<file path="config.mk">
export PLATFORM = asap7
export DESIGN_NAME = g_code_encoder_flat
export DESIGN_NICKNAME = d
export VERILOG_FILES = /design/src/rtl/g_code_encoder_if.sv /design/src/rtl/g_code_encoder.sv /design/src/flat_wrapper.sv
export SDC_FILE = /design/constraint.sdc
export NUM_CORES = 1
export LEC_CHECK = 0
export BUFFER_PORTS_ARGS = -buffer_cell BUFx2_ASAP7_75t_R
export CELL_PAD_IN_SITES_DETAIL_PLACEMENT = 1
export CELL_PAD_IN_SITES_GLOBAL_PLACEMENT = 2
export CORE_MARGIN = 1.5
export CORE_UTILIZATION = 40
export CORNER = BC
export DETAILED_ROUTE_END_ITERATION = 12
export MAX_ROUTING_LAYER = M5
export PLACE_DENSITY = 0.95
export SLEW_MARGIN = 0
export SYNTH_ARGS = -nofsm -noshare
export SYNTH_HDL_FRONTEND = slang
export SYNTH_SLANG_ARGS = --single-unit
export TNS_END_PERCENT = 20
</file>
<file path="constraint.sdc">
# times in ps, capacitances in fF
create_clock -name i_Clock50MHz -period 576 [get_ports i_Clock50MHz]
set_clock_uncertainty 10 [all_clocks]
set_input_delay 28.8 -clock i_Clock50MHz [delete_from_list [all_inputs] [get_ports i_Clock50MHz]]
set_output_delay 28.8 -clock i_Clock50MHz [all_outputs]
set_load 5 [all_outputs]
</file>
<file path="src/rtl/g_code_encoder_if.sv">
`default_nettype none
// ============================================================================
//  Module      : g_code_encoder_if
//  Description : Bundle of the G-code encoder's request and byte-stream signals.
//                The slave modport is the encoder. The master modport is the
//                side that requests lines and consumes bytes.
//                  i_Start        - request to encode one line
//                  i_FieldEnable  - bit0=X bit1=Y bit2=Z bit3=E bit4=F
//                  i_?Value       - six ASCII characters, [47:40] first,
//                                   0x00 means empty position
//                  i_?Direction   - 1 = negative (no F direction)
//                  o_SerialData   - byte for the UART transmitter
//                  o_SerialValid  - o_SerialData is valid
//                  i_SerialAccept - transmitter takes the byte this cycle
//                  o_Busy         - line encoding in progress
//                  o_LineDone     - one-cycle pulse after CR is accepted
//  Revision    : 1.0 - initial release
// ============================================================================
interface g_code_encoder_if;
    logic        i_Start;
    logic [4:0]  i_FieldEnable;
    logic [47:0] i_XValue;
    logic [47:0] i_YValue;
    logic [47:0] i_ZValue;
    logic [47:0] i_EValue;
    logic [47:0] i_FValue;
    logic        i_XDirection;
    logic        i_YDirection;
    logic        i_ZDirection;
    logic        i_EDirection;
    logic [7:0]  o_SerialData;
    logic        o_SerialValid;
    logic        i_SerialAccept;
    logic        o_Busy;
    logic        o_LineDone;

    modport slave (
        input  i_Start, i_FieldEnable,
        input  i_XValue, i_YValue, i_ZValue, i_EValue, i_FValue,
        input  i_XDirection, i_YDirection, i_ZDirection, i_EDirection,
        input  i_SerialAccept,
        output o_SerialData, o_SerialValid, o_Busy, o_LineDone
    );

    modport master (
        output i_Start, i_FieldEnable,
        output i_XValue, i_YValue, i_ZValue, i_EValue, i_FValue,
        output i_XDirection, i_YDirection, i_ZDirection, i_EDirection,
        output i_SerialAccept,
        input  o_SerialData, o_SerialValid, o_Busy, o_LineDone
    );
endinterface
`default_nettype wire

</file>
<file path="src/rtl/g_code_encoder.sv">
`default_nettype none
// ============================================================================
//  Module      : g_code_encoder
//  Description : Serialises one G1 move line ("G1 X-120 Y5 ... <CR>") as a
//                byte stream with a valid/accept handshake, one byte per cycle
//                when the transmitter always accepts.
//  Ports       : i_Clock50MHz - system clock
//                i_Reset      - synchronous active-high reset
//                bus          - g_code_encoder_if.slave (request, field
//                               values/directions, byte stream, status)
//  Revision    : 1.0 - initial release
// ============================================================================
module g_code_encoder (
    input  wire logic        i_Clock50MHz,
    input  wire logic        i_Reset,
    g_code_encoder_if.slave  bus
);

    typedef enum logic [3:0] {
        IDLE   = 4'd0,
        HDR_G  = 4'd1,
        HDR_1  = 4'd2,
        SEP    = 4'd3,
        LETTER = 4'd4,
        SIGN   = 4'd5,
        CHARS  = 4'd6,
        EOL    = 4'd7,
        DONE   = 4'd8
    } state_t;

    localparam logic [7:0] c_char_g     = 8'd71;
    localparam logic [7:0] c_char_one   = 8'd49;
    localparam logic [7:0] c_char_space = 8'd32;
    localparam logic [7:0] c_char_minus = 8'd45;
    localparam logic [7:0] c_char_zero  = 8'd48;
    localparam logic [7:0] c_char_cr    = 8'd13;

    state_t      state_q, state_d;
    logic [2:0]  field_q, field_d;     // current field 0..4 = X,Y,Z,E,F
    logic [2:0]  idx_q,   idx_d;       // character position 0..5
    logic [4:0]  en_q,    en_d;
    logic [3:0]  dir_q,   dir_d;
    logic [47:0] val_q [5];
    logic [47:0] val_d [5];
    logic [7:0]  data_q,  data_d;
    logic        valid_q, valid_d;
    logic        busy_q,  busy_d;
    logic        done_q,  done_d;

    logic        w_adv;
    logic [47:0] w_cur_val;
    logic [7:0]  w_letter;
    logic        w_cur_neg;
    logic [2:0]  w_fld_from;
    logic        w_fld_found;
    logic [2:0]  w_fld_next;
    logic [2:0]  w_chr_from;
    logic        w_chr_found;
    logic [2:0]  w_chr_next;
    logic [7:0]  w_chr_byte;

    assign w_adv = valid_q && bus.i_SerialAccept;

    // Per-field selections for the field being emitted.
    always_comb begin
        w_cur_val = val_q[4];
        w_letter  = 8'd70;
        w_cur_neg = 1'b0;
        case (field_q)
            3'd0: begin w_cur_val = val_q[0]; w_letter = 8'd88; w_cur_neg = dir_q[0]; end
            3'd1: begin w_cur_val = val_q[1]; w_letter = 8'd89; w_cur_neg = dir_q[1]; end
            3'd2: begin w_cur_val = val_q[2]; w_letter = 8'd90; w_cur_neg = dir_q[2]; end
            3'd3: begin w_cur_val = val_q[3]; w_letter = 8'd69; w_cur_neg = dir_q[3]; end
            default: ;
        endcase
    end

    // Next enabled field at or after w_fld_from. Searching the whole range in
    // one cycle is what lets disabled fields cost no gap cycle.
    always_comb begin
        w_fld_from  = (state_q == HDR_1) ? 3'd0 : field_q + 3'd1;
        w_fld_found = 1'b0;
        w_fld_next  = 3'd0;
        for (int f = 4; f >= 0; f--) begin
            if (f >= int'(w_fld_from) && en_q[f]) begin
                w_fld_found = 1'b1;
                w_fld_next  = 3'(f);
            end
        end
    end

    // Next non-empty character position at or after w_chr_from; empty 0x00
    // positions are skipped within the same cycle.
    always_comb begin
        w_chr_from  = (state_q == CHARS) ? idx_q + 3'd1 : 3'd0;
        w_chr_found = 1'b0;
        w_chr_next  = 3'd0;
        w_chr_byte  = 8'd0;
        for (int p = 5; p >= 0; p--) begin
            if (p >= int'(w_chr_from) && w_cur_val[47-8*p -: 8] != 8'd0) begin
                w_chr_found = 1'b1;
                w_chr_next  = 3'(p);
                w_chr_byte  = w_cur_val[47-8*p -: 8];
            end
        end
    end

    // Next-state and next-output logic. The byte for a state is computed on
    // entry, so outputs come straight from flops.
    always_comb begin
        state_d = state_q;
        field_d = field_q;
        idx_d   = idx_q;
        en_d    = en_q;
        dir_d   = dir_q;
        val_d   = val_q;
        data_d  = data_q;
        valid_d = valid_q;
        busy_d  = busy_q;
        done_d  = 1'b0;

        case (state_q)
            IDLE: begin
                if (bus.i_Start) begin
                    en_d     = bus.i_FieldEnable;
                    dir_d    = {bus.i_EDirection, bus.i_ZDirection,
                                bus.i_YDirection, bus.i_XDirection};
                    val_d[0] = bus.i_XValue;
                    val_d[1] = bus.i_YValue;
                    val_d[2] = bus.i_ZValue;
                    val_d[3] = bus.i_EValue;
                    val_d[4] = bus.i_FValue;
                    field_d  = 3'd0;
                    idx_d    = 3'd0;
                    state_d  = HDR_G;
                    data_d   = c_char_g;
                    valid_d  = 1'b1;
                    busy_d   = 1'b1;
                end
            end
            HDR_G: begin
                if (w_adv) begin
                    state_d = HDR_1;
                    data_d  = c_char_one;
                end
            end
            HDR_1, CHARS: begin
                if (w_adv) begin
                    if (state_q == CHARS && w_chr_found) begin
                        idx_d  = w_chr_next;
                        data_d = w_chr_byte;
                    end else if (w_fld_found) begin
                        state_d = SEP;
                        field_d = w_fld_next;
                        idx_d   = 3'd0;
                        data_d  = c_char_space;
                    end else begin
                        state_d = EOL;
                        idx_d   = 3'd0;
                        data_d  = c_char_cr;
                    end
                end
            end
            SEP: begin
                if (w_adv) begin
                    state_d = LETTER;
                    data_d  = w_letter;
                end
            end
            LETTER, SIGN: begin
                if (w_adv) begin
                    if (state_q == LETTER && w_cur_neg && field_q != 3'd4) begin
                        state_d = SIGN;
                        data_d  = c_char_minus;
                    end else begin
                        // An all-empty value still prints as a single '0'.
                        state_d = CHARS;
                        idx_d   = w_chr_found ? w_chr_next : 3'd0;
                        data_d  = w_chr_found ? w_chr_byte : c_char_zero;
                    end
                end
            end
            EOL: begin
                if (w_adv) begin
                    state_d = DONE;
                    data_d  = 8'd0;
                    valid_d = 1'b0;
                    done_d  = 1'b1;
                end
            end
            DONE: begin
                state_d = IDLE;
                busy_d  = 1'b0;
            end
            default: begin
                state_d = IDLE;
                data_d  = 8'd0;
                valid_d = 1'b0;
                busy_d  = 1'b0;
            end
        endcase
    end

    always_ff @(posedge i_Clock50MHz) begin
        if (i_Reset) begin
            state_q <= IDLE;
            field_q <= 3'd0;
            idx_q   <= 3'd0;
            en_q    <= 5'd0;
            dir_q   <= 4'd0;
            val_q   <= '{default: '0};
            data_q  <= 8'd0;
            valid_q <= 1'b0;
            busy_q  <= 1'b0;
            done_q  <= 1'b0;
        end else begin
            state_q <= state_d;
            field_q <= field_d;
            idx_q   <= idx_d;
            en_q    <= en_d;
            dir_q   <= dir_d;
            val_q   <= val_d;
            data_q  <= data_d;
            valid_q <= valid_d;
            busy_q  <= busy_d;
            done_q  <= done_d;
        end
    end

    assign bus.o_SerialData  = data_q;
    assign bus.o_SerialValid = valid_q;
    assign bus.o_Busy        = busy_q;
    assign bus.o_LineDone    = done_q;

endmodule
`default_nettype wire

</file>
<file path="src/flat_wrapper.sv">
// flat-port wrapper written by rule: the top's interface ports become plain ports
module g_code_encoder_flat 
  (i_Clock50MHz, i_Reset, bus_i_Start, bus_i_FieldEnable, bus_i_XValue, bus_i_YValue, bus_i_ZValue, bus_i_EValue, bus_i_FValue, bus_i_XDirection, bus_i_YDirection, bus_i_ZDirection, bus_i_EDirection, bus_i_SerialAccept, bus_o_SerialData, bus_o_SerialValid, bus_o_Busy, bus_o_LineDone);
  g_code_encoder_if bus_i ();
  input  wire logic i_Clock50MHz;
  input  wire logic i_Reset;
  input wire logic [$bits(bus_i.i_Start)-1:0] bus_i_Start;
  input wire logic [$bits(bus_i.i_FieldEnable)-1:0] bus_i_FieldEnable;
  input wire logic [$bits(bus_i.i_XValue)-1:0] bus_i_XValue;
  input wire logic [$bits(bus_i.i_YValue)-1:0] bus_i_YValue;
  input wire logic [$bits(bus_i.i_ZValue)-1:0] bus_i_ZValue;
  input wire logic [$bits(bus_i.i_EValue)-1:0] bus_i_EValue;
  input wire logic [$bits(bus_i.i_FValue)-1:0] bus_i_FValue;
  input wire logic [$bits(bus_i.i_XDirection)-1:0] bus_i_XDirection;
  input wire logic [$bits(bus_i.i_YDirection)-1:0] bus_i_YDirection;
  input wire logic [$bits(bus_i.i_ZDirection)-1:0] bus_i_ZDirection;
  input wire logic [$bits(bus_i.i_EDirection)-1:0] bus_i_EDirection;
  input wire logic [$bits(bus_i.i_SerialAccept)-1:0] bus_i_SerialAccept;
  output wire logic [$bits(bus_i.o_SerialData)-1:0] bus_o_SerialData;
  output wire logic [$bits(bus_i.o_SerialValid)-1:0] bus_o_SerialValid;
  output wire logic [$bits(bus_i.o_Busy)-1:0] bus_o_Busy;
  output wire logic [$bits(bus_i.o_LineDone)-1:0] bus_o_LineDone;
  assign bus_i.i_Start = bus_i_Start;
  assign bus_i.i_FieldEnable = bus_i_FieldEnable;
  assign bus_i.i_XValue = bus_i_XValue;
  assign bus_i.i_YValue = bus_i_YValue;
  assign bus_i.i_ZValue = bus_i_ZValue;
  assign bus_i.i_EValue = bus_i_EValue;
  assign bus_i.i_FValue = bus_i_FValue;
  assign bus_i.i_XDirection = bus_i_XDirection;
  assign bus_i.i_YDirection = bus_i_YDirection;
  assign bus_i.i_ZDirection = bus_i_ZDirection;
  assign bus_i.i_EDirection = bus_i_EDirection;
  assign bus_i.i_SerialAccept = bus_i_SerialAccept;
  assign bus_o_SerialData = bus_i.o_SerialData;
  assign bus_o_SerialValid = bus_i.o_SerialValid;
  assign bus_o_Busy = bus_i.o_Busy;
  assign bus_o_LineDone = bus_i.o_LineDone;
  g_code_encoder u_core (.i_Clock50MHz(i_Clock50MHz), .i_Reset(i_Reset), .bus(bus_i));
endmodule
</file>
==> results, run 1 <==
- Once the clock tree was built, the setup fixing pass inserted 0 buffers.
- The most common library cell in the layout ignoring fill and taps is BUFx2_ASAP7_75t_R.
- Prior to clock tree synthesis, the placed netlist has a worst setup slack of 152 ps.
- The number of clock buffers added by TritonCTS is 16.
- Counting along the longest clock path gives a buffer depth of 3.
- The clock reaches the later pin of the worst-skew pair after between 60 and 70 ps.
- The number of setup violations in the final report is 0.
- Of the total power, combinational logic draws 0.491.
- Across every metal layer, demand over resource in global routing totals 0.150.
- The horizontal die dimension is between 20 and 30 µm.
- Of the post-synthesis cell area, the dominant cell type holds 0.392.
- Each instance of the synthesized netlist takes up on average about 0.13 µm².
- The run finished with clean final reports.
- The worst hold-check slack is 1.43 ps.
- The largest net degree at the start of global routing is 134.
- The starting utilization of the core area is 0.406.
- The clock transition at the register clock pins on the worst setup and hold paths after CTS is 17 ps.
- The fraction of power consumed by the clock network is 0.151.
- The critical path is of the flop to flop type.
- The path class of the lowest-slack min-delay path is input pin to flop.
- The HPWL after detailed placement is 4040 µm.
- The antenna diode instance count is 0.
- The clock drives 270 sinks.
- Of the total power, the share spent switching nets is 0.358.
- In the routed layout, each cell is associated on average with a via count of 7.49.
- Counting instances, the worst hold path has a depth of 5.
- TritonCTS built the clock tree.
- The final-layout fill cell count is 3636.
- The number of primary I/O pins is 264.
- The net switching power figure is between 1 and 1.5 mW.
- In the layout the commonest cells are 1016 x BUFx2_ASAP7_75t_R, 297 x NAND2x1_ASAP7_75t_R, 282 x OA211x2_ASAP7_75t_R, 269 x DFFHQNx1_ASAP7_75t_R, 108 x AO21x1_ASAP7_75t_R.
- The maximum cell stage delay along the critical path is ~84 ps.
- The fraction of synthesis flops using an asynchronous set or reset pin is 0.
- In this run the number of H-tree levels came out at 1.
- At the worst endpoint, the arrival time is 497 ps.
- The actual slew at the worst max-slew pin is ~190 ps.
- Of the total power, registers draw 0.358.
- The total grt overflow is 0.
- The first routing iteration left 509 violations.
- The peak ir drop on the vdd network is 0.00421 V.
- The wire length of the first global-routing pass is 9500 µm.
- For this run, the leading register cell type out of synthesis is DFFHQNx1_ASAP7_75t_R.
- The portion of the clock cycle consumed by the worst path in the final layout is 0.776.
- Across all register-to-register paths, the minimum setup slack is around 130 ps.
- The routed design has between 7000 and 8000 µm of wire.
- In this run the critical register-to-register path is launched from u_core.field_q[0]$_SDFFE_PP0P_.
- The first detailed-routing pass ran for 5 iterations.
- The last weighted congestion value of the routability-driven placer is 0.627.
- The number of global-route vias before repair came to 16700.
- Summing every instance area after synthesis gives 201 µm².
- The count of final max-slew check failures is 0.
- The total routed wire length on the M2 layer is 2600 µm.
- The count of final hold-check violations was 0.
- The end point of the worst hold path is u_core.state_q[3]$_SDFFE_PP0P_.
- Once detail routing completed, the nets flagged for antenna violations numbered 0.
- After detailed routing, the M3 layer carries 3990 µm of wire.
- The wire length on M4 is 585 µm.
- In the post-route analysis, the smallest setup slack over all paths is roughly 130 ps.
- In the final layout, flip-flops and latches occupy 78.7 µm².
- The share of cells above drive strength 1 is 0.624.
- The number of cells on the worst reg-to-reg path is 10.
- For this run, the post-layout net count is ~2700.
- The internal portion of the total power is 2.29 mW.
- Once layout is done, the placed cells without fillers occupy between 200 and 300 µm².
- The initialized floorplan defines 82 standard-cell rows.
- The overall power after layout is 3.56 mW.
- Setup repair after global routing left no endpoint under its margin.
- The power density over the cells is 12900 nW/µm².
- In this run the static leakage power is 174 nW.
- The region available for standard cell placement spans 495 µm².
- The number of nets in the synthesized netlist is 1757.
- The floorplan die area is 646 µm².
- The worst max-slew margin expressed relative to the limit is 0.412.
- The register area share after synthesis is 0.392.
- The root buffer cell is BUFx8_ASAP7_75t_R.
- The cell with the biggest individual delay on the critical path is DFFHQNx1_ASAP7_75t_R.
- The kind of end point of the critical path is a flop.
- Counting flops and latches in the post-synthesis netlist gives 270.
- Dividing the detail-routed wire length by the instance count gives ~2.9 µm.
- STA classifies the critical path startpoint as a flop.
- The sum of buffers and inverters on the critical path is 1.
- Traced cell by cell, the critical path runs through INVx5 > AND2x4 > NAND2x1 > AO22x1 > OA31x2 > NOR2x1 > NAND3x2 > AO32x1 > AND2x2 > OA21x2.
- The number of synthesis warnings is 1.
- In this run the most critical hold path is launched from bus_i_SerialAccept.
- In this run the cell area measured after placement is 215 µm².
- Yosys attributes the largest share of cell area to DFFHQNx1_ASAP7_75t_R 39%, OA211x2_ASAP7_75t_R 16%, NAND2x1_ASAP7_75t_R 13%.
- The remaining routing DRC violations is 0.
- The number of standard cells after synthesis is between 1500 and 2000.
- The die is around 25 µm tall.
- The routed layout has 19400 vias.
- The smallest clock period supported by the final layout is computed as ~450 ps.
- The area occupied by multi-input gates is 108 µm².
- The critical path required time is 626 ps.
- The maximum fanout along the worst path is 49.
- The setup total negative slack is 0 ps.
- The number of max-cap violations is 0.
- The area growth from synthesis to layout is 37.4%.
- Of all cell types, the one taking the most synthesized area is DFFHQNx1_ASAP7_75t_R.
- The critical path's top delay family is simple AND/OR/NAND/NOR gates.
- The count of input and output buffers is 263.
- The number of distinct standard cells referenced by the synthesized netlist is 42.
- The highest clock rate is ~2200 MHz.
- In this run the critical register-to-register path is captured at u_core.field_q[2]$_SDFFE_PP0P_.
## how the worst max path moves through the flow
stage / depth (start not counted) / endpoint / from
CTS: 11 / u_core.field_q[0]$_SDFFE_PP0P_ / u_core.field_q[0]$_SDFFE_PP0P_
finish: 10 / u_core.field_q[2]$_SDFFE_PP0P_ / u_core.field_q[0]$_SDFFE_PP0P_
floorplan: 13 / u_core.field_q[1]$_SDFFE_PP0P_ / u_core.field_q[1]$_SDFFE_PP0P_
detailed placement: 11 / u_core.field_q[2]$_SDFFE_PP0P_ / u_core.field_q[0]$_SDFFE_PP0P_
global placement: 11 / u_core.field_q[2]$_SDFFE_PP0P_ / u_core.field_q[0]$_SDFFE_PP0P_
global route: 10 / u_core.field_q[0]$_SDFFE_PP0P_ / u_core.field_q[0]$_SDFFE_PP0P_
## cell type report
class                           count  share of cell area
Multi-Input combinational cell   1039               0.392
Sequential cell                   270               0.285
Timing Repair Buffer             1030               0.275
Clock buffer                       21              0.0194
Tap cell                          164              0.0173
Inverter                           54             0.00913
Clock inverter                      7             0.00227
## kinds of logic after synthesis
logic type | after synthesis | synth area share
buffers and inverters | 195 | 0.0703
DFF | 270 | 0.392
and+or+nand+nor | 499 | 0.221
AOI/OAI and AO/OA | 538 | 0.315
xor gates and xnor gates | 2 | 0.00160
## synthesized netlist by cell type (13+ instances only)
library cell and count:
NAND2x1_ASAP7_75t_R 298, OA211x2_ASAP7_75t_R 282, DFFHQNx1_ASAP7_75t_R 270, BUFx2_ASAP7_75t_R 117
AO21x1_ASAP7_75t_R 108, AND2x2_ASAP7_75t_R 97, INVx1_ASAP7_75t_R 50, OR3x1_ASAP7_75t_R 32
OA21x2_ASAP7_75t_R 29, AOI21x1_ASAP7_75t_R 20, AND3x1_ASAP7_75t_R 19, AOI22x1_ASAP7_75t_R 19
AO221x1_ASAP7_75t_R 17, OR2x2_ASAP7_75t_R 14, AOI221x1_ASAP7_75t_R 13
## power by group through the flow
stage | registers, mW | logic (mW) | clock network [mW]
2_1_floorplan | 1.25 | 1.27 | 0
3_3_place_gp | 1.29 | 1.39 | 0
3_5_place_dp | 1.29 | 1.40 | 0
4_1_cts | 1.27 | 1.54 | 0.531
5_1_grt | 1.28 | 1.81 | 0.553
6_report | 1.28 | 1.75 | 0.537
## flip-flops by register name, indices dropped and copies added (netlist names)
| register | cells |
|---|---|
| u_core.val_q | 240 |
| u_core.bus.o_SerialData | 8 |
| u_core.en_q | 5 |
| u_core.dir_q | 4 |
| u_core.state_q | 4 |
| u_core.field_q | 3 |
| u_core.idx_q | 3 |
| u_core.bus.o_Busy | 1 |
| u_core.bus.o_LineDone | 1 |
| u_core.bus.o_SerialValid | 1 |
## worst reg2reg max path, stage by stage (launching register included)
cell	delay [ps]
DFFHQNx1_ASAP7_75t_R	84
INVx5_ASAP7_75t_R	41
AND2x4_ASAP7_75t_R	79
NAND2x1_ASAP7_75t_R	29
AO22x1_ASAP7_75t_R	27
OA31x2_ASAP7_75t_R	40
NOR2x1_ASAP7_75t_R	26
NAND3x2_ASAP7_75t_R	31
AO32x1_ASAP7_75t_R	38
AND2x2_ASAP7_75t_R	22
OA21x2_ASAP7_75t_R	15
## routing by layer
metal  share of wire  vias up  GRT usage
M1                 -     7216          -
M2              0.35    10700      0.248
M3              0.54     1240      0.254
M4             0.079      233     0.0252
M5             0.034        0     0.0305
M6                 0        0          -
M7                 0        -          -
## stage by stage
stage / util / instances
6_report: 0.558 / 2585
4_1_cts: 0.501 / 2203
2_1_floorplan: - / 1504
3_5_place_dp: 0.435 / 1806
5_1_grt: 0.558 / 2585
3_3_place_gp: 0.435 / 1806
## repair_timing
item	CTS	global route
gates resized for setup	0	0
endpoints found under the hold margin	259	136
hold buffers	369	381
No activity file was read; power rests on OpenSTA's default activity.
==> run 2, diff against run 1 <==
--- a/config.mk
+++ b/config.mk
@@ -9,11 +9,11 @@
 export CELL_PAD_IN_SITES_DETAIL_PLACEMENT = 1
 export CELL_PAD_IN_SITES_GLOBAL_PLACEMENT = 2
 export CORE_MARGIN = 1.5
-export CORE_UTILIZATION = 40
+export CORE_UTILIZATION = 34
 export CORNER = BC
 export DETAILED_ROUTE_END_ITERATION = 12
 export MAX_ROUTING_LAYER = M5
-export PLACE_DENSITY = 0.95
+export PLACE_DENSITY = 0.89
 export SLEW_MARGIN = 0
 export SYNTH_ARGS = -nofsm -noshare
 export SYNTH_HDL_FRONTEND = slang
==> constraint.sdc (replaced) <==
# times in ps, capacitances in fF
create_clock -name i_Clock50MHz -period 375 [get_ports i_Clock50MHz]
set_clock_uncertainty 10 [all_clocks]
set_input_delay 18.75 -clock i_Clock50MHz [delete_from_list [all_inputs] [get_ports i_Clock50MHz]]
set_output_delay 18.75 -clock i_Clock50MHz [all_outputs]
set_load 5 [all_outputs]
==> run 2 against run 1 <==
Critical path depth rose by 2; power increased by 57%; hold slack worse by 6.0 ps; final area increased by 3.9%; critical endpoint is now u_core.field_q[0]$_SDFFE_PP0P_; clock power increased by 67%; clock-buffer cell count is 5 higher; the flow now finishes with violations (hold timing); die area is 15% higher.
==> results, run 2 (same netlist as run 1, synthesis figures left out) <==
- The run finished, with violations left.
- The checks that failed: hold timing.
- The total grt overflow is 0 (unchanged).
- The power density over the cells is 19500 nW/µm² (+51%).
- The number of buffers on the longest clock path is 3 (unchanged).
- The worst-case setup margin in the final layout came to 0.0298 ps (-129 ps).
- The starting utilization of the core area is 0.344 (-0.0619).
- The top cell types in the final layout, fill and taps aside, are 1096 x BUFx2_ASAP7_75t_R, 297 x NAND2x1_ASAP7_75t_R, 282 x OA211x2_ASAP7_75t_R, 269 x DFFHQNx1_ASAP7_75t_R, 108 x AO21x1_ASAP7_75t_R.
- The root buffer cell chosen for the clock tree is BUFx8_ASAP7_75t_R.
- The highest clock rate is 2670 MHz (+19%).
- The worst hold path terminates at u_core.val_q[101]$_SDFFE_PP0P_.
- The data arrival time at the worst-slack endpoint is 418 ps (-79 ps).
- The most common library cell in the layout ignoring fill and taps is BUFx2_ASAP7_75t_R.
- The number of cells on the worst reg-to-reg path is 12 (+2).
- The shortest clock period the worst path allows after layout was 375 ps (-72.1 ps).
- The critical hold path startpoint is bus_i_ZValue[5].
- The area occupied by multi-input gates was 108 µm² (about the same).
- The total number of vias was 19800 (+2.4%).
- The launch instance of the worst register-to-register path is u_core.field_q[1]$_SDFFE_PP0P_.
- The critical path required time is 418 ps (-208 ps).
- The combined global-route utilization of all metal layers was 0.133 (-0.0173).
- The final-layout fill cell count is 4094 (+13%).
- The chip height was 27.3 µm (+7.5%).
- The core area is 584 µm² (+18%).
- The largest net degree at the start of global routing came to 70 (-48%).
- The floorplan die area is 746 µm² (+15%).
- The kind of end point of the critical path is a flop.
- The horizontal die dimension came to 27.3 µm (+7.5%).
- The number of standard-cell rows in the floorplan is 89 (+8.5%).
- The count of H-tree levels built during CTS is 1 (unchanged).
- Compared with the post-synthesis result, the final layout area differs by 42.7%.
- The share of cells above drive strength 1 is 0.641 (+0.0173).
- The remaining routing DRC violations came to 0 (unchanged).
- The sink count of the clock tree is 270 (unchanged).
- The maximum fanout along the worst path is 42 (-14%).
- The portion of the clock cycle consumed by the worst path in the final layout came to 1.00 (+0.224).
- The number of buffers created by CTS is 16 (unchanged).
- The wire length of the first global-routing pass is 9640 µm (+1.5%).
- The number of flip-flops under the largest register name is 240 (unchanged).
- The total routed wirelength came to 7640 µm (+2.9%).
- The number of primary I/O pins is 264 (unchanged).
- The count of final max-slew check failures is 0 (unchanged).
- The M2 track demand over resource in global routing was 0.231 (-0.0176).
- The number of global-route vias before repair is 16500 (-1.3%).
- The hold path depth came to 5 (unchanged).
- The actual slew at the worst max-slew pin is 182 ps (-6.02 ps).
- The leakage power summed over all cells is 184 nW (+5.7%).
- The category of the critical setup timing path is flop to flop.
- The number of nets in the finished design is 2780 (+4.4%).
- The iteration count of the initial detailed-routing pass was 5 (unchanged).
- The path class of the lowest-slack min-delay path is input pin to flop.
- The last weighted congestion value of the routability-driven placer is 0.634 (+1.1%).
- The worst max-slew margin expressed relative to the limit came to 0.431 (+0.0188).
- The insertion delay to the later sink of the worst-skew pair came to 70 ps (+2 ps).
- The final antenna-violating net count is 0 (unchanged).
- The number of DRC markers in iteration 0 is 508 (-0.20%).
- The worst setup path is launched from a flop.
- More flip-flops sit in one register than any other, and that register is u_core.val_q.
- The post-placement setup slack is 17.4 ps (-135 ps).
- The antenna diode instance count is 0 (unchanged).
- The internal reg-to-reg setup slack came to 0.03 ps (-129 ps).
- The peak ir drop on the vdd network was 0.00508 V (+21%).
- The worst flop-to-flop path endpoint is u_core.field_q[0]$_SDFFE_PP0P_.
- The overall power after layout is 5.60 mW (+57%).
- The CTS tree is done.
- The M3 usage is 0.216 (-0.0383).
- The average via count per standard cell is 7.31 (-2.4%).
- The per-cell routed wire length was 2.82 µm (-2.0%).
- The count of final hold-check violations came to 19 (+19).
- The worst hold-check slack is -4.59 ps (-6.01 ps).
- The register area came to 78.7 µm² (unchanged).
- The number of setup violations in the final report is 0 (unchanged).
- The number of max-cap violations is 0 (unchanged).
- The most congested layer reported by global routing is M2.
- The routing usage on M4 is 0.0240 (-0.00113).
- The HPWL after detailed placement is 4490 µm (+11%).
- The clock transition at the register clock pins on the worst setup and hold paths after CTS is 25 ps (+7 ps).
- The count of input and output buffers is 263 (unchanged).
-- run 2: changes by cell type in the layout (fill, tap and decap cells not counted) --
cell                 previous run  this run
INVx6_ASAP7_75t_R               2         0
BUFx12_ASAP7_75t_R              0         3
BUFx24_ASAP7_75t_R              0         1
INVx5_ASAP7_75t_R               2         1
AO32x1_ASAP7_75t_R             10         9
BUFx12f_ASAP7_75t_R             0         1
BUFx16f_ASAP7_75t_R            15        14
BUFx3_ASAP7_75t_R              10        33
BUFx10_ASAP7_75t_R              0         1
BUFx2_ASAP7_75t_R            1016      1096
BUFx6f_ASAP7_75t_R              6        16
INVx3_ASAP7_75t_R               5         1
AO32x2_ASAP7_75t_R              0         1
BUFx4f_ASAP7_75t_R              1         4
-- run 2: worst max-delay path by stage --
| stage | start | to | cells past startpoint |
|---|---|---|---|
| after floorplan | u_core.field_q[1]$_SDFFE_PP0P_ | u_core.field_q[1]$_SDFFE_PP0P_ | 13 |
| after global placement | u_core.field_q[1]$_SDFFE_PP0P_ | u_core.field_q[0]$_SDFFE_PP0P_ | 12 |
| after detailed placement | u_core.field_q[1]$_SDFFE_PP0P_ | u_core.field_q[0]$_SDFFE_PP0P_ | 12 |
| after CTS | u_core.field_q[1]$_SDFFE_PP0P_ | u_core.field_q[0]$_SDFFE_PP0P_ | 12 |
| after global routing | u_core.field_q[1]$_SDFFE_PP0P_ | u_core.field_q[0]$_SDFFE_PP0P_ | 11 |
| final | u_core.field_q[1]$_SDFFE_PP0P_ | u_core.field_q[0]$_SDFFE_PP0P_ | 12 |
-- run 2: final cells by class --
cell class | count | area share
inverter | 54 | 0.00879
timing repair buffer | 1146 | 0.298
tap | 178 | 0.0181
multi-input combinational | 1039 | 0.377
sequential | 270 | 0.274
clock buffer | 26 | 0.0232
-- run 2: metal layers --
metal | share of wire | routed length, µm
M2 | 0.36 | 2750
M3 | 0.52 | 3950
M4 | 0.078 | 598
M5 | 0.044 | 339
M6 | 0 | 0
M7 | 0 | 0
-- run 2: worst max-delay path, cell delays in order (launching register included) --
cell	delay [ps]
DFFHQNx2_ASAP7_75t_R	53
BUFx10_ASAP7_75t_R	26
BUFx12f_ASAP7_75t_R	25
NAND2x1_ASAP7_75t_R	7
OA211x2_ASAP7_75t_R	27
OA31x2_ASAP7_75t_R	20
OR4x1_ASAP7_75t_R	27
OA21x2_ASAP7_75t_R	21
AOI21x1_ASAP7_75t_R	21
NAND3x2_ASAP7_75t_R	19
AO32x2_ASAP7_75t_R	40
OR3x1_ASAP7_75t_R	26
AOI21x1_ASAP7_75t_R	10
-- run 2: repair_timing --
action | CTS | global route
setup endpoints to repair | 0 | 9
resized for setup | 0 | 4
setup buffers | 0 | 2
hold endpoints to repair | 264 | 261
hold buffers | 378 | 453
-- run 2: report_power, final --
part	switching (mW)	leakage, nW	internal (mW)
sequential	0.284	43.7	1.68
combinational	1.28	133	1.47
clock	0.404	6.51	0.492
-- run 2: through the flow --
stage / hold WS, ps / instances / area (µm²) / setup TNS, ps / utilization
floorplan: 19.8 / 1504 / 201 / 0 / -
global placement: 31.2 / 1853 / 219 / 0 / 0.375
detailed placement: 31.3 / 1853 / 219 / 0 / 0.375
CTS: -40.1 / 2257 / 253 / 0 / 0.434
global route: -4.90 / 2713 / 287 / -7.70 / 0.491
finish: -4.59 / 2713 / 287 / 0 / 0.491
==> run 3, diff against run 2 <==
--- a/config.mk
+++ b/config.mk
@@ -5,6 +5,7 @@
 export SDC_FILE = /design/constraint.sdc
 export NUM_CORES = 1
 export LEC_CHECK = 0
+export ABC_AREA = 1
 export BUFFER_PORTS_ARGS = -buffer_cell BUFx2_ASAP7_75t_R
 export CELL_PAD_IN_SITES_DETAIL_PLACEMENT = 1
 export CELL_PAD_IN_SITES_GLOBAL_PLACEMENT = 2
==> run 3 against run 2 <==
The run still ends with hold timing unresolved; sequential share of layout area fell by 1.8 points; core utilization rose by 1.0 points; hold slack got worse by 3.0 ps; largest power group unchanged; flip-flop and latch count did not move; via count rose by 3.3%; cell count rose by 10%; clock-buffer cell count fell by 3; sequential power fell by 4%; worst setup slack improved by 3.7 ps.
==> results, run 3 <==
- The total routed wirelength came to 7960 µm (+4.3%).
- The kind of end point of the critical path is a flop.
- The starting utilization of the core area is 0.346 (+0.00202).
- The leakage power summed over all cells was 187 nW (+2.0%).
- The last weighted congestion value of the routability-driven placer is 0.659 (+3.9%).
- The number of standard cells after synthesis was 1661 (+10%).
- The fraction of synthesis flops using an asynchronous set or reset pin came to 0 (unchanged).
- The floorplan die area is 782 µm² (+4.8%).
- The CTS tree is done.
- Ranked by flip-flop count, first place goes to u_core.val_q.
- The count of final max-slew check failures was 0 (unchanged).
- The highest clock rate is 2690 MHz (+1.0%).
- The number of max-cap violations is 0 (unchanged).
- The count of input and output buffers came to 263 (unchanged).
- The sink count of the clock tree is 270 (unchanged).
- The horizontal die dimension is 28.0 µm (+2.4%).
- The library cell appearing most often on the critical path is NAND2x1_ASAP7_75t_R.
- The critical path required time was 420 ps (+2 ps).
- The area growth from synthesis to layout is 44.8%.
- The flow ran to the end, but the final reports show violations.
- The final antenna-violating net count is 0 (unchanged).
- The number of synthesis warnings came to 1 (unchanged).
- The antenna diode instance count is 0 (unchanged).
- The register area share after synthesis is 0.372 (-0.0199).
- The number of distinct standard cells referenced by the synthesized netlist is 35 (-17%).
- The setup total negative slack is 0 ps (unchanged).
- The fraction of power spent switching nets was 0.433 (+0.0826).
- The remaining routing DRC violations is 0 (unchanged).
- The average via count per standard cell is 6.85 (-6.3%).
- The library cells used most frequently in the layout, excluding fill and tap cells, are 1179 x BUFx2_ASAP7_75t_R, 394 x OA21x2_ASAP7_75t_R, 267 x DFFHQNx1_ASAP7_75t_R, 192 x INVx1_ASAP7_75t_R, 168 x AOI21x1_ASAP7_75t_R.
- The wire length of the first global-routing pass is 9930 µm (+3.0%).
- The per-cell routed wire length is 2.66 µm (-5.4%).
- The maximum fanout along the worst path is 11 (-74%).
- The total number of vias is 20500 (+3.3%).
- The number of nets in the synthesized netlist was 1914 (+8.9%).
- The summed instance area of the synthesized netlist is 212 µm² (+5.4%).
- The number of global-route vias before repair is 16800 (+2.1%).
- The relative contribution of combinational cells to total power came to 0.597 (+0.107).
- The area share of the largest cell type after synthesis is 0.372 (-0.0199).
- The overall power after layout was 6.82 mW (+22%).
- Grouping stages by cell kind, the critical path spends the most delay in simple AND/OR/NAND/NOR gates.
- The core area is 612 µm² (+4.7%).
- The count of H-tree levels built during CTS was 1 (unchanged).
- The worst hold-check slack is -7.61 ps (-3.02 ps).
- The worst-case setup margin in the final layout was 3.75 ps (+3.72 ps).
- The cell type with the largest total area after synthesis is DFFHQNx1_ASAP7_75t_R.
- The post-synthesis sequential element count was 270 (unchanged).
- The clock transition at the register clock pins on the worst setup and hold paths after CTS is 17 ps (-8 ps).
- The number of standard-cell rows in the floorplan is 91 (+2.2%).
- The root buffer cell is BUFx8_ASAP7_75t_R.
- By count the netlist is led by 394 x OA21x2_ASAP7_75t_R, 270 x DFFHQNx1_ASAP7_75t_R, 195 x INVx1_ASAP7_75t_R.
- The number of setup violations in the final report came to 0 (unchanged).
- The share of cells above drive strength 1 is 0.614 (-0.0269).
- The data arrival time at the worst-slack endpoint is 417 ps (-2 ps).
- The maximum cell stage delay along the critical path came to 58 ps (+5 ps).
- The sequential fraction of design power is 0.276 (-0.074).
- The most common library cell in the layout ignoring fill and taps is BUFx2_ASAP7_75t_R.
- The worst max-slew margin expressed relative to the limit is 0.346 (-0.0853).
- The final cell area excluding filler cells is 307 µm² (+6.9%).
- The number of DRC markers in iteration 0 is 280 (-45%).
- The slowest stage of the critical path belongs to the cell DFFHQNx2_ASAP7_75t_R.
- The cell total after placement is 2033 (+9.7%).
- The number of primary I/O pins came to 264 (unchanged).
- The net switching power figure is 2.95 mW (+50%).
- The post-placement setup slack is -9.59 ps (-27.0 ps).
- The share of the core filled with cells in the final layout is 0.501 (+0.00999).
- The insertion delay to the later sink of the worst-skew pair is 67 ps (-3 ps).
- The number of nets in the finished design is 3052 (+9.8%).
- The count of final hold-check violations is 89 (+70).
- Yosys instantiated no cell more often than OA21x2_ASAP7_75t_R.
- The number of buffers created by CTS is 17 (+1).
- The path class of the lowest-slack min-delay path is input pin to flop.
- The kind of launch point of the worst setup path is a flop.
- The chip height is 28.0 µm (+2.4%).
- The critical path goes through NAND2x2 > BUFx3 > NOR2x2 > BUFx6f > NAND2x1 > NAND2x1 > NOR3x1 > NAND2x1 > INVx1 > NAND2x1 > OAI21x1 > AND2x2 > NAND2x2 > OAI21x1 > NAND2x2 > INVx2 > AO21x1 > AOI21x1.
- The peak ir drop on the vdd network is 0.00686 V (+35%).
- The synthesized area per cell is 0.128 µm² (-4.6%).
- The combined global-route utilization of all metal layers is 0.131 (-0.00268).
- The internal power component is 3.86 mW (+6.2%).
- The power density over the cells is 22200 nW/µm² (+14%).
- The actual slew at the worst max-slew pin is 209 ps (+27.3 ps).
- The cell area after placement is 231 µm² (+5.6%).
- The sum of buffers and inverters on the critical path was 4 (+2).
- The predominant post-synthesis flop cell is DFFHQNx1_ASAP7_75t_R.
- The fraction of power consumed by the clock network is 0.127 (-0.033).
- The total grt overflow is 0 (unchanged).
- Sorting the synthesized cells by area gives the leading types as DFFHQNx1_ASAP7_75t_R 37%, OA21x2_ASAP7_75t_R 19%, AOI21x1_ASAP7_75t_R 9.3%.
- The iteration count of the initial detailed-routing pass came to 4 (-1).
- The largest net degree at the start of global routing came to 116 (+66%).
- The critical path is of the flop to flop type.
- The final standard cell count with taps included and fillers excluded is 2991 (+10%).
- The HPWL after detailed placement came to 4930 µm (+9.7%).
- The shortest clock period the worst path allows after layout is 371 ps (-3.72 ps).
- The number of buffers on the longest clock path is 3 (unchanged).
- The number of flip-flops under the largest register name came to 240 (unchanged).
- The checks that failed: hold timing.
- The portion of the clock cycle consumed by the worst path in the final layout was 0.990 (-0.00991).
run 3: cell count changes after synthesis, sizes merged, moves of 71 or more:
| cell | delta |
|---|---|
| OA211 | -278 |
| AOI21 | +148 |
| OA21 | +365 |
| INV | +147 |
| NOR2 | +154 |
| AND2 | -71 |
| NAND2 | -206 |
run 3: power groups by stage:
stage               clock (mW)  combinational [mW]  sequential [mW]
detailed placement           0                3.44             1.91
global route             0.892                4.21             1.89
global placement             0                3.41             1.91
floorplan                    0                3.01             1.87
CTS                      0.861                3.68             1.87
finish                   0.863                4.07             1.88
run 3: worst paths after layout:
kind,startpoint,to,slack [ps],cells past startpoint
setup / recovery,u_core.field_q[0]$_SDFFE_PP0P_,u_core.state_q[2]$_SDFFE_PP0P_,4,18
hold / removal,bus_i_FValue[47],u_core.val_q[47]$_SDFFE_PP0P_,-8,5
setup reg to reg,u_core.field_q[0]$_SDFFE_PP0P_,u_core.state_q[2]$_SDFFE_PP0P_,4,18
hold reg to reg,u_core.bus.o_SerialData[0]$_SDFFE_PP0P_,u_core.bus.o_SerialData[0]$_SDFFE_PP0P_,37,2
run 3: worst register-to-register path: stages, from the launching register on:
cell and delay (ps):
DFFHQNx2_ASAP7_75t_R 58, NAND2x2_ASAP7_75t_R 14, BUFx3_ASAP7_75t_R 27, NOR2x2_ASAP7_75t_R 16, BUFx6f_ASAP7_75t_R 20, NAND2x1_ASAP7_75t_R 11
NAND2x1_ASAP7_75t_R 12, NOR3x1_ASAP7_75t_R 17, NAND2x1_ASAP7_75t_R 19, INVx1_ASAP7_75t_R 11, NAND2x1_ASAP7_75t_R 12, OAI21x1_ASAP7_75t_R 12
AND2x2_ASAP7_75t_R 22, NAND2x2_ASAP7_75t_R 14, OAI21x1_ASAP7_75t_R 24, NAND2x2_ASAP7_75t_R 22, INVx2_ASAP7_75t_R 11, AO21x1_ASAP7_75t_R 19
AOI21x1_ASAP7_75t_R 10
run 3: area by class of cell:
type | instances | area (µm²)
inverters | 201 | 8.98
fillers | 4400 | 305
multi-input cells | 1075 | 115
clock buffers | 23 | 5.77
well taps | 182 | 5.31
clock inverters | 6 | 0.991
repair buffers | 1234 | 91.8
flip-flops and latches | 270 | 78.8
run 3: kinds of logic (layout without fill, tap and decap cells):
| group | count (synthesis) | after routing | synth area share |
|---|---|---|---|
| and+or+nand+nor | 368 | 368 | 0.176 |
| buffers and inverters | 316 | 1464 | 0.0859 |
| AOI/OAI and AO/OA | 707 | 707 | 0.366 |
| DFF | 270 | 270 | 0.372 |
run 3: repair_timing:
action | CTS | global route
hold buffers | 414 | 499
gates cloned | 0 | 0
gates resized for setup | 0 | 8
setup buffers | 3 | 13
endpoints found under the hold margin | 261 | 260
setup endpoints to repair | 5 | 14
pin swaps | 1 | 8
run 3: per-layer routing:
layer	wire [µm]	global-route usage	vias to the layer above
M5	269	0.0248	0
M2	3140	0.251	11300
M7	0	-	-
M4	605	0.0219	191
M3	3950	0.191	1155
M1	-	-	7835
M6	0	-	0
